File: src/rtl/siren_tone_detector.sv
// Square-wave period meter for siren tones: measures rising-edge spacing,
// detects a steady tone and flags switches between distinct steady tones.
module siren_tone_detector #(
    parameter int CNT_W   = 20,
    parameter int TIMEOUT = 1000000,
    parameter int TOL     = 4,
    parameter int HOLD_N  = 4
) (
    input  logic             clk,
    input  logic             rst,
    input  logic             speaker_in,
    output logic [CNT_W-1:0] period,
    output logic             period_valid,
    output logic             tone_active,
    output logic             silent,
    output logic             tone_stable,
    output logic [CNT_W-1:0] locked_period,
    output logic             tone_change,
    output logic [7:0]       change_count
);

    typedef enum logic [1:0] {
        IDLE  = 2'd0,
        ARMED = 2'd1,
        TRACK = 2'd2
    } state_t;

    localparam logic [CNT_W-1:0] TIMEOUT_C = CNT_W'(TIMEOUT);
    localparam logic [CNT_W-1:0] TOL_C     = CNT_W'(TOL);
    localparam logic [CNT_W-1:0] ONE_C     = CNT_W'(1);
    localparam logic [3:0]       HOLD_C    = 4'(HOLD_N);

    // Unsigned distance between two periods without wrap-around.
    function automatic logic [CNT_W-1:0] abs_diff(input logic [CNT_W-1:0] a,
                                                  input logic [CNT_W-1:0] b);
        return (a >= b) ? (a - b) : (b - a);
    endfunction

    state_t           state_r;
    logic             s1_r, s2_r, s3_r;
    logic [CNT_W-1:0] cnt_r;
    logic [CNT_W-1:0] prev_r;
    logic [3:0]       match_r;
    logic             pv_first_r;
    logic             lock_valid_r;

    logic             rise_s;
    logic             sat_s;
    logic             enter_idle_s;
    logic [3:0]       match_inc_s;

    assign rise_s       = s2_r & ~s3_r;
    assign sat_s        = (cnt_r == TIMEOUT_C);
    assign enter_idle_s = (state_r != IDLE) & sat_s & ~rise_s;
    assign match_inc_s  = (match_r >= HOLD_C) ? HOLD_C : (match_r + 4'd1);

    // Input synchroniser, edge history and saturating period counter.
    always_ff @(posedge clk) begin
        if (rst) begin
            s1_r  <= 1'b0;
            s2_r  <= 1'b0;
            s3_r  <= 1'b0;
            cnt_r <= '0;
        end else begin
            s1_r <= speaker_in;
            s2_r <= s1_r;
            s3_r <= s2_r;
            if (rise_s) begin
                cnt_r <= ONE_C;
            end else if (!sat_s) begin
                cnt_r <= cnt_r + ONE_C;
            end else begin
                cnt_r <= cnt_r;
            end
        end
    end

    // Measurement FSM plus the stability/lock stage that trails each period by one cycle.
    always_ff @(posedge clk) begin
        if (rst) begin
            state_r       <= IDLE;
            period        <= '0;
            period_valid  <= 1'b0;
            pv_first_r    <= 1'b0;
            tone_active   <= 1'b0;
            silent        <= 1'b1;
            prev_r        <= '0;
            match_r       <= 4'd0;
            tone_stable   <= 1'b0;
            locked_period <= '0;
            lock_valid_r  <= 1'b0;
            tone_change   <= 1'b0;
            change_count  <= 8'd0;
        end else begin
            period_valid <= 1'b0;
            pv_first_r   <= 1'b0;
            tone_change  <= 1'b0;

            case (state_r)
                IDLE: begin
                    if (rise_s) begin
                        state_r <= ARMED;
                        silent  <= 1'b0;
                    end
                end
                ARMED: begin
                    if (rise_s) begin
                        period       <= cnt_r;
                        period_valid <= 1'b1;
                        pv_first_r   <= 1'b1;
                        state_r      <= TRACK;
                        tone_active  <= 1'b1;
                    end else if (sat_s) begin
                        state_r <= IDLE;
                        silent  <= 1'b1;
                    end
                end
                TRACK: begin
                    if (rise_s) begin
                        period       <= cnt_r;
                        period_valid <= 1'b1;
                    end else if (sat_s) begin
                        state_r     <= IDLE;
                        tone_active <= 1'b0;
                        silent      <= 1'b1;
                    end
                end
                default: begin
                    state_r     <= IDLE;
                    tone_active <= 1'b0;
                    silent      <= 1'b1;
                end
            endcase

            // The first period after arming has no predecessor, so only later ones are compared.
            if (enter_idle_s) begin
                tone_stable  <= 1'b0;
                match_r      <= 4'd0;
                change_count <= 8'd0;
                lock_valid_r <= 1'b0;
            end else if (period_valid && !pv_first_r) begin
                if (abs_diff(period, prev_r) <= TOL_C) begin
                    match_r <= match_inc_s;
                    if ((match_inc_s == HOLD_C) && !tone_stable) begin
                        tone_stable   <= 1'b1;
                        locked_period <= period;
                        lock_valid_r  <= 1'b1;
                        if (lock_valid_r && (abs_diff(period, locked_period) > TOL_C)) begin
                            tone_change <= 1'b1;
                            if (change_count != 8'hFF) begin
                                change_count <= change_count + 8'd1;
                            end
                        end
                    end
                end else begin
                    match_r     <= 4'd0;
                    tone_stable <= 1'b0;
                end
            end

            if (period_valid) begin
                prev_r <= period;
            end
        end
    end

endmodule

File: config.mk
export PLATFORM = asap7
export DESIGN_NAME = siren_tone_detector
export DESIGN_NICKNAME = d
export VERILOG_FILES = /design/src/rtl/siren_tone_detector.sv
export SDC_FILE = /design/constraint.sdc
export NUM_CORES = 1
export LEC_CHECK = 0
export BUFFER_PORTS_ARGS = -buffer_cell BUFx2_ASAP7_75t_R
export CAP_MARGIN = 40
export CORE_MARGIN = 0.5
export CORE_UTILIZATION = 40
export CORNER = BC
export CTS_CLUSTER_DIAMETER = 40
export DETAILED_ROUTE_END_ITERATION = 7
export GPL_ROUTABILITY_DRIVEN = 0
export HOLD_SLACK_MARGIN = 3.0
export PLACE_DENSITY = 0.58
export RECOVER_POWER = 100
export SYNTH_ARGS = -nofsm -noshare
export SYNTH_HDL_FRONTEND = slang
export SYNTH_SLANG_ARGS = --single-unit
File: constraint.sdc
# times in ps, capacitances in fF
create_clock -name clk -period 450 [get_ports clk]
set_input_delay 90 -clock clk [delete_from_list [all_inputs] [get_ports clk]]
set_output_delay 90 -clock clk [all_outputs]
set_load 10 [all_outputs]
Yosys cells after proc, flatten, opt, wreduce, memory -nomap -nowiden
Cells that the tools add are included.
{ "word_totals": {"register_bits": 104, "inputBits": 3, "output_inout_bits": 53, "elab_cells": 99} }
{ "op_classes": {"addsub": 7, "n_lt_le_gt_ge": 5, "n_eq_ne": 13, "muxes": 23, "n_bitwise": 12, "n_reduce_logical": 21} }
{ "op_table": {"columns": ["op", "count"], "rows": [
  ["$sub 20x20->20", 4],
  ["$ge 20x20->1", 2],
  ["$mux 20", 2],
  ["$add 20x1->20 const B", 1],
  ["$eq 20x20->1 const B", 1],
  ["$gt 20x3->1 const B", 1],
  ["$le 20x3->1 const B", 1],
  ["$mux 1", 12],
  ["$ne 2x2->1 const B", 6],
  ["$reduce_or 2->1", 5],
  ["$not 1->1", 9],
  ["$add 8x1->8 const B", 1],
  ["$mux 2", 4],
  ["$mux 4", 2],
  ["$ne 8x8->1 const B", 1],
  ["$reduce_and 4->1", 2],
  ["$pmux 2 s3", 1],
  ["$reduce_and 2->1", 3],
  ["$reduce_and 3->1", 2],
  ["$reduce_and 5->1", 1],
  ["$reduce_or 5->1", 1],
  ["$add 4x1->4 const B", 1],
  ["$eq 4x3->1 const B", 1],
  ["$ge 4x3->1 const B", 1],
  ["other kinds (10)", 16]
]} }

Longest topological paths before layout
Gate-level depths: netlist of run 1.
{ "logic_depth": {"word_depth": 6, "depth_mapped": 18, "ltp_nobuf": 13} }

Least setup slack after synthesis of run 1
Ideal clock, no wire load.
{ "synth_timing": {"path_kind": "register to register", "startpoint": "register period[13]", "endpoint": "register change_count[6]", "setup_ps": 15.2, "arrival_ps": 420.4, "required_ps": 434.8, "slack_ps": 14.4, "stages_incl_launch_ff": 18, "path_buffers": 4, "synth_period_minus_slack_ps": 435.6, "path_cell_list": "DFFHQNx1 > BUFx3 > INVx1 > AO22x1 > AO32x1 > OAI21x1 > NAND2x2 > AO21x2 > BUFx6f > BUFx12f > AO21x1 > AO22x1 > OR5x1 > OR4x1 > OR4x2 > BUFx6f > OAI21x1 > AND3x2"} }
{ "synth_between": {"elab_chain_cells": 5, "elab_cells_between_ends": 12, "classes_between": "4 x add/sub; 4 x order compare; 2 x mux; 2 x reduce/logical"} }
{ "synth_lines": {"columns": ["item", "line", "source"], "rows": [
  ["start: declaration", "12", "output logic [CNT_W-1:0] period,"],
  ["start signal: assignment", "108", "period <= cnt_r;"],
  ["start signal: assignment", "120", "period <= cnt_r;"],
  ["$sub 20x20->20 / $ge 20x20->1 (equally long branches)", "36", "return (a >= b) ? (a - b) : (b - a);"],
  ["$mux 20", "36", null],
  ["$gt 20x3->1", "148", "if (lock_valid_r && (abs_diff(period, locked_period) > TOL_C)) begin"],
  ["$logic_and 1x1->1", "148", null],
  ["$reduce_and 5->1 (no line) (*)", null, null],
  ["end signal: assignment", "151", "change_count <= change_count + 8'd1;"],
  ["end: declaration", "19", "output logic [7:0] change_count"]
]} }
Mark *: on every way between the ends. The rest lies on a longest branch, timed or not.
A chain may end at the register's enable or synchronous reset.

Worst setup path after layout of run 1
{ "layout_timing": {"startpoint": "register period[8]", "endpoint": "register change_count[0]"} }
The elaborated chain is that of the path after synthesis.

==> results.md, run 1 <==
GRT:
- The number of global-route vias before repair is 9658.
- The total routing usage reported by global routing is 0.1051.
- The first-pass GRT wire length is 5089 um.
- The largest net degree at the start of global routing is 58.
- The total congestion overflow after global routing is 0.

STA:
- Of the available clock period, the critical path in the final layout requires 0.9773.
- After routing, the total negative slack on setup checks comes to 0 ps.
- The final count of pins violating max slew is 0.
- The worst max-slew margin expressed relative to the limit is 0.4766.
- The final period demand of the worst path is 439.8 ps.
- Clock skew on the completed layout was measured at 5.347 ps.
- Setup repair after global routing left no endpoint under its margin.
- The count of final hold-check violations is 0.
- At the pin with the least slew margin, the transition time is 167.5 ps.
- The maximum clock frequency is 2.274 GHz.
- Setup violations remaining at the end of the flow were counted as 0.

Synthesis:
- The average footprint of a synthesized cell is 0.1197 um^2.
- In this run, synthesis produced a sequential element count of 103.
- In the synthesized netlist the async set-or-reset flop fraction comes to 0.
- The synthesized netlist occupies a cell area of 137.3 um^2.
- For this run, the number of Yosys warnings is 1.
- The synthesized net count is 1150.
- The number of different library cells used by synthesis comes to 48.
- The cell count after synthesis came out at 1147.
- The predominant post-synthesis flop cell is DFFHQNx1_ASAP7_75t_R.
- The proportion of synthesized chip area in sequential cells is 0.2188.

Floorplan:
- The die area is 381.3 um^2.
- The core region area is 339.1 um^2.
- The number of placement rows is 68.
- Measured along the x axis, the die boundary spans 19.53 um.
- The initial utilization of the core area, before any placement, comes to 0.4049.
- The die is 19.53 um tall.
- In this run the count of I/O pins placed on the die edge is 56.

Critical path:
- The path type of the worst setup path is flip-flop to flip-flop.
- STA puts the critical path data required time at 496 ps.
- STA classifies the critical path endpoint as a flip-flop.
- The cell family contributing the most delay on the critical path is simple AND/OR/NAND/NOR gates.
- The critical path startpoint category is a flip-flop.
- Traced cell by cell, the critical path runs through BUFx2 > XNOR2x2 > AND4x1 > NAND2x1 > AO21x1 > AO32x1 > NAND2x1 > AO21x1 > XNOR2x2 > AND5x1 > AND4x1 > OR4x2 > XNOR2x2 > AND2x2.
- The delay of the slowest cell on the worst path is 45 ps.
- The count of buffer and inverter cells on the critical path is 1.
- For this design, the slowest cell found on the critical path is DFFHQNx1_ASAP7_75t_R.
- At the worst endpoint, the arrival time is 485 ps.
- Along the worst path, the maximum fanout reaches 13.
- The cell occurring most often along the worst timing path is XNOR2x2_ASAP7_75t_R.

Finish:
- With fillers left out, the area of the finished cells amounts to 148.4 um^2.
- 0 antenna diodes ended up in the layout.
- Measured on the finished design, the core utilization comes to 0.4376.
- The final net count is 1229.
- The most common library cell in the layout ignoring fill and taps is NAND2x1_ASAP7_75t_R.
- From synthesis to final layout, the design area changed by 8.060%.
- In the layout the commonest cells are 150 x NAND2x1_ASAP7_75t_R, 103 x DFFHQNx1_ASAP7_75t_R, 102 x INVx1_ASAP7_75t_R, 98 x OA211x2_ASAP7_75t_R, 84 x AND2x2_ASAP7_75t_R.
- The fraction of layout cells with a size suffix above 1 is 0.4200.

Place:
- After legalization and detailed placement, the total HPWL measured 2730 um.
- The count of input and output buffers is 55.
- The instance area after placement is 146.8 um^2.

Drt:
- The first-pass detailed-route iteration total is 4.
- The via count is 10890.
- The wire length per cell is 2.446 um.
- In the routed design, unresolved DRC markers number 0.
- Once detail routing completed, the nets flagged for antenna violations numbered 0.
- The starting DRC count in detailed routing is 282.
- Summed over all layers, the routed wires come to 3344 um.
- In the routed layout, each cell is associated on average with a via count of 7.964.

Clock network:
- The clock sink count is 103.
- The root cell of the clock tree is BUFx4_ASAP7_75t_R.
- In this run, post-CTS hold repair placed 0 buffers.
- The number of buffers inserted during clock tree synthesis is 9.
- Once the clock tree was built, the setup fixing pass inserted 0 buffers.
- Gates resized during post-CTS repair numbered 0.
- Counting along the longest clock path gives a buffer depth of 2.
- The TritonCTS clock tree is built.
- The clock insertion delay at the later pin of the skew report is 54 ps.
- Clock-pin slew was measured on the worst setup and hold paths at 26 ps.
- The clock tree synthesis step divided the H-tree into 3 levels.

Status:
- The flow ran to the end, and the final reports show no timing, DRC or antenna violations.

Power:
- The power consumption is 845.2 uW.
- The worst supply voltage drop on vdd is 1.900 mV.
- For this design the static power due to leakage is 116.6 nW.
- The total power per unit cell area is 5697 mW/mm^2.

Flow run:
- Across the run, the number of max-cap violations was 0.

Worst hold path:
- The worst hold-check path type is flip-flop to flip-flop.
-- area by class of cell --
cell class / instances / area, um^2
well taps: 136 / 3.966
multi-input cells: 875 / 97.19
clock inverters: 5 / 0.7582
clock buffers: 11 / 1.385
flip-flops and latches: 103 / 30.03
repair buffers: 130 / 10.28
fillers: 1787 / 190.7
inverters: 107 / 4.753
-- worst paths after layout --
kind              from               to  slack [ps]  cells after the start
min reg2reg       s1_r             s2_r          34                      1
min               s1_r             s2_r          34                      1
max reg2reg  period[8]  change_count[0]          10                     14
max          period[8]  change_count[0]          10                     14
-- flip-flops by register name, indices dropped and copies added, names as in the netlist, 2 cells and up --
name and flops:
period 20, state_r 2, prev_r 20, match_r 3, locked_period 20, cnt_r 20, change_count 8
-- power breakdown --
part | switching (mW) | internal [mW] | leakage, nW
registers | 0.00401 | 0.347 | 16.9
clock network | 0.136 | 0.0885 | 1.59
logic | 0.135 | 0.135 | 98.1
total | 0.275 | 0.570 | 117
-- stage by stage --
stage / hold slack [ps] / std cells / setup slack, ps
after floorplan: 32.73 / 1147 / 14.35
after global placement: 33.13 / 1351 / 15.87
after detailed placement: 33.09 / 1351 / 13.75
after CTS: 34.09 / 1367 / 17.40
after global routing: 35.28 / 1367 / 2.873
final: 34.15 / 1367 / 10.23
-- cells in the mapped netlist, types with 2 or more instances --
| cell | n | area share |
|---|---|---|
| MAJx2_ASAP7_75t_R | 23 | 0.022 |
| AND3x1_ASAP7_75t_R | 42 | 0.027 |
| OR2x2_ASAP7_75t_R | 29 | 0.018 |
| NAND2x1_ASAP7_75t_R | 150 | 0.096 |
| OA21x2_ASAP7_75t_R | 36 | 0.027 |
| AOI211x1_ASAP7_75t_R | 11 | 0.014 |
| DFFHQNx1_ASAP7_75t_R | 103 | 0.22 |
| OAI21x1_ASAP7_75t_R | 27 | 0.023 |
| AO211x2_ASAP7_75t_R | 5 | 0.0085 |
| BUFx6f_ASAP7_75t_R | 6 | 0.0064 |
| AOI221x1_ASAP7_75t_R | 3 | 0.0045 |
| AO32x1_ASAP7_75t_R | 21 | 0.018 |
| BUFx3_ASAP7_75t_R | 5 | 0.0032 |
| XNOR2x2_ASAP7_75t_R | 56 | 0.065 |
| NAND3x1_ASAP7_75t_R | 6 | 0.0070 |
| BUFx2_ASAP7_75t_R | 48 | 0.025 |
| AND2x2_ASAP7_75t_R | 84 | 0.054 |
| XNOR2x1_ASAP7_75t_R | 4 | 0.0051 |
| AO21x1_ASAP7_75t_R | 60 | 0.038 |
| AO221x1_ASAP7_75t_R | 13 | 0.014 |
| NOR2x1_ASAP7_75t_R | 22 | 0.014 |
| INVx1_ASAP7_75t_R | 101 | 0.032 |
| OR3x1_ASAP7_75t_R | 41 | 0.026 |
| AND5x1_ASAP7_75t_R | 3 | 0.0025 |
| AND4x1_ASAP7_75t_R | 26 | 0.019 |
| BUFx4f_ASAP7_75t_R | 2 | 0.0017 |
| INVx2_ASAP7_75t_R | 6 | 0.0025 |
| AOI22x1_ASAP7_75t_R | 9 | 0.0096 |
| NOR3x1_ASAP7_75t_R | 4 | 0.0047 |
| AO22x1_ASAP7_75t_R | 27 | 0.026 |
| AO31x2_ASAP7_75t_R | 10 | 0.017 |
| XOR2x2_ASAP7_75t_R | 8 | 0.0093 |
| OR5x1_ASAP7_75t_R | 3 | 0.0025 |
| OA211x2_ASAP7_75t_R | 98 | 0.083 |
| AOI21x1_ASAP7_75t_R | 20 | 0.017 |
| OA31x2_ASAP7_75t_R | 8 | 0.013 |
| OR4x1_ASAP7_75t_R | 16 | 0.012 |
-- logic make-up after synthesis --
group,synth area share
DFF,0.2188
adders and majority gates,0.02198
and+or+nand+nor,0.2883
buffers and inverters,0.07338
xor gates and xnor gates,0.07986
AOI/OAI and AO/OA,0.3177
-- layer usage --
layer,track usage,wire length (um)
M5,0.02022,51
M6,0,0
M2,0.2590,1400
M4,0.01548,226
M7,0,0
M3,0.2141,1665
(Power assumes the default switching activity.)
==> run 2: changes to the inputs <==
--- a/config.mk
+++ b/config.mk
@@ -8,13 +8,13 @@
 export BUFFER_PORTS_ARGS = -buffer_cell BUFx2_ASAP7_75t_R
 export CAP_MARGIN = 40
 export CORE_MARGIN = 0.5
-export CORE_UTILIZATION = 40
+export CORE_UTILIZATION = 63
 export CORNER = BC
 export CTS_CLUSTER_DIAMETER = 40
 export DETAILED_ROUTE_END_ITERATION = 7
 export GPL_ROUTABILITY_DRIVEN = 0
 export HOLD_SLACK_MARGIN = 3.0
-export PLACE_DENSITY = 0.58
+export PLACE_DENSITY = 0.84
 export RECOVER_POWER = 100
 export SYNTH_ARGS = -nofsm -noshare
 export SYNTH_HDL_FRONTEND = slang
==> results.md, run 2 (synthesis results as in run 1) <==
Place:
- The worst slack at placement was 11.82 ps (was 13.75 ps).
- The count of input and output buffers is 55 (unchanged).
- The HPWL reported at the end of detailed placement is 2434 um (was 2730 um).

Finish:
- The core occupancy in the finished layout is 0.6884 (was 0.4376).
- The number of fill cells is 1214 (was 1787).
- Most used cells in the layout excluding fill and tap cells: 150 x NAND2x1_ASAP7_75t_R, 103 x INVx1_ASAP7_75t_R, 103 x DFFHQNx1_ASAP7_75t_R, 98 x OA211x2_ASAP7_75t_R, 84 x AND2x2_ASAP7_75t_R (was 150 x NAND2x1_ASAP7_75t_R, 103 x DFFHQNx1_ASAP7_75t_R, 102 x INVx1_ASAP7_75t_R, 98 x OA211x2_ASAP7_75t_R, 84 x AND2x2_ASAP7_75t_R).
- The most common library cell in the layout ignoring fill and taps is NAND2x1_ASAP7_75t_R (unchanged).
- The final net count is 1223 (was 1229).
- The antenna diode count is 0 (unchanged).
- The fraction of layout cells with a size suffix above 1 was 0.4163 (was 0.4200).
- The total area of multi-input combinational cells is 97.19 um^2 (unchanged).
- The area of all sequential standard cells is 30.03 um^2 (unchanged).
- The layout-stage area growth over the synthesis result is 7.369% (was 8.060%).

Critical path:
- The setup slack of the most critical reg-to-reg path was 8 ps (was 10 ps).
- The required time reported for the critical path endpoint is 495 ps (was 496 ps).
- The data arrival time of the critical path is 487 ps (was 485 ps).
- The worst-path maximum fanout is 13 (unchanged).
- The path type of the worst setup path is flip-flop to flip-flop (unchanged).
- The kind of end point of the critical path was a flip-flop (unchanged).
- The critical path startpoint category is a flip-flop (unchanged).
- The timing startpoint of the critical path is period[3] (was period[8]).
- The launch point of the worst reg-to-reg path is period[3] (was period[8]).

Power:
- The switching share of total power is 0.3251 (was 0.3257).
- The logic gate share of total power is 0.316 (was 0.319).
- The net switching component of the power is 278.7 uW (was 275.3 uW).
- The part of the power in the clock network is 0.275 (was 0.266).
- The share of power burned in registers is 0.409 (was 0.415).
- The internal power is 578.3 uW (was 569.8 uW).
- The total power per unit cell area is 5814 mW/mm^2 (was 5697 mW/mm^2).
- The worst supply voltage drop on vdd came to 3.625 mV (was 1.900 mV).
- The leakage power summed over all cells is 116.0 nW (was 116.6 nW).

Drt:
- The first-pass detailed-route iteration total is 4 (unchanged).
- The sum of M4 wire segment lengths after detailed routing is 312 um (was 226 um).
- The via count is 10900 (was 10890).
- The remaining design rule violation count is 0 (unchanged).
- The wire length per cell came to 2.245 um (was 2.446 um).
- The count of nets left with antenna violations after detail routing is 0 (unchanged).
- The detailed-route vias per instance is 8.176 (was 7.964).
- The M3 routed wirelength is 1526 um (was 1665 um).
- The routed length on M2 came to 1067 um (was 1400 um).
- The starting DRC count in detailed routing was 349 (was 282).
- The wire length after detailed routing was 2992 um (was 3344 um).

GRT:
- The first-pass GRT wire length is 4693 um (was 5089 um).
- The number of global-route vias before repair was 9798 (was 9658).
- The total routing usage reported by global routing is 0.1452 (was 0.1051).
- The largest net degree at the start of global routing was 42 (was 58).
- The total congestion overflow after global routing is 0 (unchanged).

Clock network:
- The TritonCTS clock tree was built (unchanged).
- The H-tree depth is 3 (unchanged).
- The clock sink count is 103 (unchanged).
- The root cell of the clock tree is BUFx4_ASAP7_75t_R (unchanged).
- The count of cells resized by post-cts repair came to 0 (unchanged).
- The number of buffers inserted during clock tree synthesis was 9 (unchanged).
- The maximum buffer depth of the clock tree is 2 (unchanged).
- The clock insertion delay at the later pin of the skew report is 53 ps (was 54 ps).
- The clock edge transition at the registers on the reported setup and hold paths came to 28 ps (was 26 ps).
- The hold buffer count at cts is 0 (unchanged).
- The total setup buffers inserted after CTS was 0 (unchanged).

STA:
- Unrepaired setup endpoints after global routing: no (unchanged).
- The actual transition at the worst max-transition pin came to 135.1 ps (was 167.5 ps).
- The post-route setup TNS is 0 ps (unchanged).
- The count of final hold-check violations was 0 (unchanged).
- The post-route fraction of the period consumed by the critical path is 0.9829 (was 0.9773).
- The worst max-slew margin expressed relative to the limit was 0.5778 (was 0.4766).
- The final worst clock skew is 6.271 ps (was 5.347 ps).
- The final period demand of the worst path is 442.3 ps (was 439.8 ps).
- The final count of pins violating max slew is 0 (unchanged).
- The maximum clock frequency is 2.261 GHz (was 2.274 GHz).
- The least setup slack across all paths after layout is 7.689 ps (was 10.23 ps).
- The setup-violating endpoint count in the final report is 0 (unchanged).

Floorplan:
- The die area is 248.4 um^2 (was 381.3 um^2).
- The number of placement rows was 54 (was 68).
- The floorplan die height is 15.76 um (was 19.53 um).
- The starting density of the core was 0.6411 (was 0.4049).
- The die extent in x is 15.76 um (was 19.53 um).
- The core region area is 214.2 um^2 (was 339.1 um^2).
- The I/O pin total is 56 (unchanged).

Worst hold path:
- The source of the worst hold timing path is s1_r (unchanged).
- The worst hold-check path type is flip-flop to flip-flop (unchanged).

Status:
- Result of the run: complete, no violations (unchanged).

Flow run:
- The number of maximum-capacitance constraint violations is 0 (unchanged).
[run 2: critical path, cell delays in order (launching register included)]
cell and delay (ps):
DFFHQNx1_ASAP7_75t_R 39, BUFx2_ASAP7_75t_R 24, XNOR2x2_ASAP7_75t_R 27, AND4x1_ASAP7_75t_R 26, AND5x2_ASAP7_75t_R 33, OAI21x1_ASAP7_75t_R 17, AND2x4_ASAP7_75t_R 26, OA211x2_ASAP7_75t_R 35
AO22x1_ASAP7_75t_R 22, OR4x1_ASAP7_75t_R 25, OR4x1_ASAP7_75t_R 27, OR4x1_ASAP7_75t_R 35, OR4x2_ASAP7_75t_R 52, XNOR2x2_ASAP7_75t_R 27, AND2x2_ASAP7_75t_R 14
[run 2: layout make-up]
cell class | count | area share
clock inverter | 5 | 0.007319
multi-input combinational | 875 | 0.6593
timing repair buffer | 124 | 0.06617
sequential | 103 | 0.2037
tap | 108 | 0.02136
inverter | 107 | 0.03214
clock buffer | 11 | 0.009989
[run 2: power by group through the flow]
stage                     registers [mW]  clock network, mW  logic (mW)
after global routing               0.351              0.243       0.280
after CTS                          0.350              0.235       0.269
after detailed placement           0.365                  0       0.269
after global placement             0.365                  0       0.267
after floorplan                    0.363                  0       0.248
final                              0.351              0.235       0.271
[run 2: worst paths after layout]
check	end	cells past startpoint
max	change_count[0]	14
max reg2reg	change_count[0]	14
min	s2_r	1
min reg2reg	s2_r	1
[run 2: through the flow]
| step | area [um^2] | hold slack [ps] | power (mW) | std cells |
|---|---|---|---|---|
| 6_report | 147.4 | 34.09 | 0.8571 | 1333 |
| 5_1_grt | 147.4 | 35.24 | 0.8739 | 1333 |
| 4_1_cts | 147.8 | 34.23 | 0.8549 | 1333 |
| 3_5_place_dp | 145.2 | 33.32 | 0.6335 | 1317 |
| 3_3_place_gp | 145.2 | 33.16 | 0.6318 | 1317 |
| 2_1_floorplan | 137.3 | 32.73 | 0.6108 | 1147 |
[run 2: per-layer routing]
layer	global-route usage	part of all wire	vias up
M6	0	0	0
M1	-	-	4242
M4	0.01950	0.10	89
M3	0.3035	0.51	706
M7	0	0	-
M2	0.3457	0.36	5862
M5	0.03313	0.028	0
==> run 3: changes to the inputs <==
--- a/config.mk
+++ b/config.mk
@@ -5,13 +5,14 @@
 export SDC_FILE = /design/constraint.sdc
 export NUM_CORES = 1
 export LEC_CHECK = 0
-export BUFFER_PORTS_ARGS = -buffer_cell BUFx2_ASAP7_75t_R
+export ABC_CLOCK_PERIOD_IN_PS = 450
 export CAP_MARGIN = 40
 export CORE_MARGIN = 0.5
-export CORE_UTILIZATION = 63
+export CORE_UTILIZATION = 65
 export CORNER = BC
 export CTS_CLUSTER_DIAMETER = 40
 export DETAILED_ROUTE_END_ITERATION = 7
+export DONT_BUFFER_PORTS = 1
 export GPL_ROUTABILITY_DRIVEN = 0
 export HOLD_SLACK_MARGIN = 3.0
 export PLACE_DENSITY = 0.84
@@ -19,3 +20,4 @@
 export SYNTH_ARGS = -nofsm -noshare
 export SYNTH_HDL_FRONTEND = slang
 export SYNTH_SLANG_ARGS = --single-unit
+export TNS_END_PERCENT = 50
==> results.md, run 3 (synthesis results as in run 1) <==
Status:
- Result of the run: complete, no violations (unchanged).

Finish:
- The most common library cell in the layout ignoring fill and taps is NAND2x1_ASAP7_75t_R (unchanged).
- Most used cells in the layout excluding fill and tap cells: 150 x NAND2x1_ASAP7_75t_R, 103 x DFFHQNx1_ASAP7_75t_R, 100 x INVx1_ASAP7_75t_R, 98 x OA211x2_ASAP7_75t_R, 84 x AND2x2_ASAP7_75t_R (was 150 x NAND2x1_ASAP7_75t_R, 103 x INVx1_ASAP7_75t_R, 103 x DFFHQNx1_ASAP7_75t_R, 98 x OA211x2_ASAP7_75t_R, 84 x AND2x2_ASAP7_75t_R).
- The antenna diode count was 0 (unchanged).
- The final net count is 1208 (was 1223).
- The layout-stage area growth over the synthesis result is 6.615% (was 7.369%).
- The number of fill cells is 1092 (was 1214).
- The fraction of layout cells with a size suffix above 1 is 0.4116 (was 0.4163).

Floorplan:
- The number of placement rows came to 53 (was 54).
- The I/O pin total came to 56 (unchanged).
- The floorplan die height is 15.53 um (was 15.76 um).
- The die area came to 241.3 um^2 (was 248.4 um^2).
- The starting density of the core was 0.6630 (was 0.6411).
- The core region area is 207.1 um^2 (was 214.2 um^2).
- The die extent in x is 15.53 um (was 15.76 um).

GRT:
- The first-pass GRT wire length is 4724 um (was 4693 um).
- The total congestion overflow after global routing is 0 (unchanged).
- The largest net degree at the start of global routing is 41 (was 42).
- The number of global-route vias before repair was 9682 (was 9798).
- The total routing usage reported by global routing is 0.1494 (was 0.1452).

Flow run:
- The number of maximum-capacitance constraint violations came to 0 (unchanged).

STA:
- The final worst clock skew is 5.245 ps (was 6.271 ps).
- The final period demand of the worst path came to 442.4 ps (was 442.3 ps).
- The worst max-slew margin expressed relative to the limit was 0.5596 (was 0.5778).
- The post-route fraction of the period consumed by the critical path is 0.9831 (was 0.9829).
- The post-route setup TNS is 0 ps (unchanged).
- The setup-violating endpoint count in the final report is 0 (unchanged).
- The final count of pins violating max slew was 0 (unchanged).
- Unrepaired setup endpoints after global routing: no (unchanged).
- The maximum clock frequency is 2.260 GHz (was 2.261 GHz).
- The count of final hold-check violations is 0 (unchanged).
- The actual transition at the worst max-transition pin is 140.9 ps (was 135.1 ps).

Clock network:
- The hold buffer count at cts is 0 (unchanged).
- The H-tree depth is 3 (unchanged).
- The number of buffers inserted during clock tree synthesis came to 9 (unchanged).
- The clock sink count came to 103 (unchanged).
- The TritonCTS clock tree is built (unchanged).
- The clock edge transition at the registers on the reported setup and hold paths was 27 ps (was 28 ps).
- The clock insertion delay at the later pin of the skew report is 53 ps (about the same).
- The maximum buffer depth of the clock tree is 2 (unchanged).
- The root cell of the clock tree is BUFx4_ASAP7_75t_R (unchanged).

Drt:
- The starting DRC count in detailed routing came to 301 (was 349).
- The via count came to 11040 (was 10900).
- The wire length after detailed routing is 3069 um (was 2992 um).
- The wire length per cell came to 2.332 um (was 2.245 um).
- The sum of M4 wire segment lengths after detailed routing is 361 um (was 312 um).
- The count of nets left with antenna violations after detail routing came to 0 (unchanged).
- The first-pass detailed-route iteration total was 4 (unchanged).
- The remaining design rule violation count is 0 (unchanged).
- The routed length on M2 was 1063 um (was 1067 um).
- The detailed-route vias per instance is 8.386 (was 8.176).
- The M3 routed wirelength came to 1569 um (was 1526 um).

Critical path:
- The count of buffer and inverter cells on the critical path is 1 (unchanged).
- The required time reported for the critical path endpoint was 494 ps (was 495 ps).
- The worst-path maximum fanout is 26 (was 13).
- The data arrival time of the critical path is 486 ps (was 487 ps).
- The delay of the slowest cell on the worst path is 57 ps (was 52 ps).
- Cells along the critical path: XNOR2x2 > AND4x1 > AND5x2 > OAI21x1 > AND2x4 > OA211x2 > AO22x1 > OR4x1 > OR4x1 > OR4x1 > OR2x2 > BUFx6f > NAND2x1 > OA211x2 (was BUFx2 > XNOR2x2 > AND4x1 > AND5x2 > OAI21x1 > AND2x4 > OA211x2 > AO22x1 > OR4x1 > OR4x1 > OR4x1 > OR4x2 > XNOR2x2 > AND2x2).
- The kind of end point of the critical path is a flip-flop (unchanged).
- The gate family responsible for the most delay along the worst path is simple AND/OR/NAND/NOR gates (unchanged).
- The path type of the worst setup path is flip-flop to flip-flop (unchanged).
- The standard cell with the maximum stage delay on the critical path is DFFHQNx1_ASAP7_75t_R (was OR4x2_ASAP7_75t_R).
- The cell occurring most often along the worst timing path is OR4x1_ASAP7_75t_R (unchanged).
- The critical path startpoint category is a flip-flop (unchanged).

Power:
- The leakage power summed over all cells is 116.7 nW (was 116.0 nW).
- The power consumption came to 842.4 uW (was 857.1 uW).
- The worst supply voltage drop on vdd is 2.464 mV (was 3.625 mV).
- The total power per unit cell area is 5755 mW/mm^2 (was 5814 mW/mm^2).

Place:
- The HPWL reported at the end of detailed placement is 2492 um (was 2434 um).
- The count of input and output buffers was 0 (was 55).

Worst hold path:
- The worst hold-check path type is input port to flip-flop (was flip-flop to flip-flop).
[run 3: path summary, 6_finish.rpt]
| kind | startpoint | to | slack (ps) | depth (start not counted) |
|---|---|---|---|---|
| max reg2reg | period[12] | locked_period[0] | 8 | 14 |
| min reg2reg | s1_r | s2_r | 34 | 1 |
| min | rst | s3_r | 29 | 1 |
| max | period[12] | locked_period[0] | 8 | 14 |
[run 3: layer usage]
metal,global-route usage,vias to the layer above,part of all wire
M7,0,-,0
M6,0,0,0.00033
M5,0.02669,2,0.023
M4,0.02218,92,0.12
M3,0.3200,815,0.51
M2,0.3517,5915,0.35
M1,-,4212,-
[run 3: worst reg2reg max path, stage delays in order, from the launching register on]
cell and delay (ps):
DFFHQNx1_ASAP7_75t_R 57, XNOR2x2_ASAP7_75t_R 30, AND4x1_ASAP7_75t_R 26, AND5x2_ASAP7_75t_R 32, OAI21x1_ASAP7_75t_R 17, AND2x4_ASAP7_75t_R 26, OA211x2_ASAP7_75t_R 36, AO22x1_ASAP7_75t_R 23
OR4x1_ASAP7_75t_R 25, OR4x1_ASAP7_75t_R 27, OR4x1_ASAP7_75t_R 36, OR2x2_ASAP7_75t_R 25, BUFx6f_ASAP7_75t_R 16, NAND2x1_ASAP7_75t_R 38, OA211x2_ASAP7_75t_R 21
[run 3: repair_timing]
action / in CTS / in global routing
gates resized for setup: 0 / 2
setup buffers: 0 / 5
setup endpoints to repair: 0 / 8
[run 3: per-stage QoR]
| step | std cells | hold slack, ps | instance area [um^2] | setup slack [ps] | utilization |
|---|---|---|---|---|---|
| after floorplan | 1147 | 32.73 | 137.3 | 14.35 | - |
| after global placement | 1295 | 32.97 | 144.4 | 12.86 | 0.6971 |
| after detailed placement | 1295 | 33.59 | 144.4 | 7.998 | 0.6971 |
| after CTS | 1311 | 28.40 | 146.5 | 10.77 | 0.7072 |
| after global routing | 1316 | 27.32 | 146.4 | 3.184 | 0.7068 |
| final | 1316 | 28.84 | 146.4 | 7.594 | 0.7068 |
[run 3: where the power goes]
part           switching (mW)  leakage [nW]  internal [mW]  total (mW)
Clock                   0.139          1.53         0.0776       0.217
Sequential            0.00348          16.9          0.347       0.350
Combinational           0.136          98.2          0.139       0.276
[run 3: cell type report]
class | instances | area [um^2] | area share
Clock buffer | 10 | 1.152 | 0.007869
Clock inverter | 6 | 0.9477 | 0.006474
Inverter | 107 | 4.782 | 0.03267
Multi-Input combinational cell | 875 | 97.19 | 0.6639
Sequential cell | 103 | 30.03 | 0.2052
Tap cell | 106 | 3.091 | 0.02112
Timing Repair Buffer | 109 | 9.185 | 0.06275
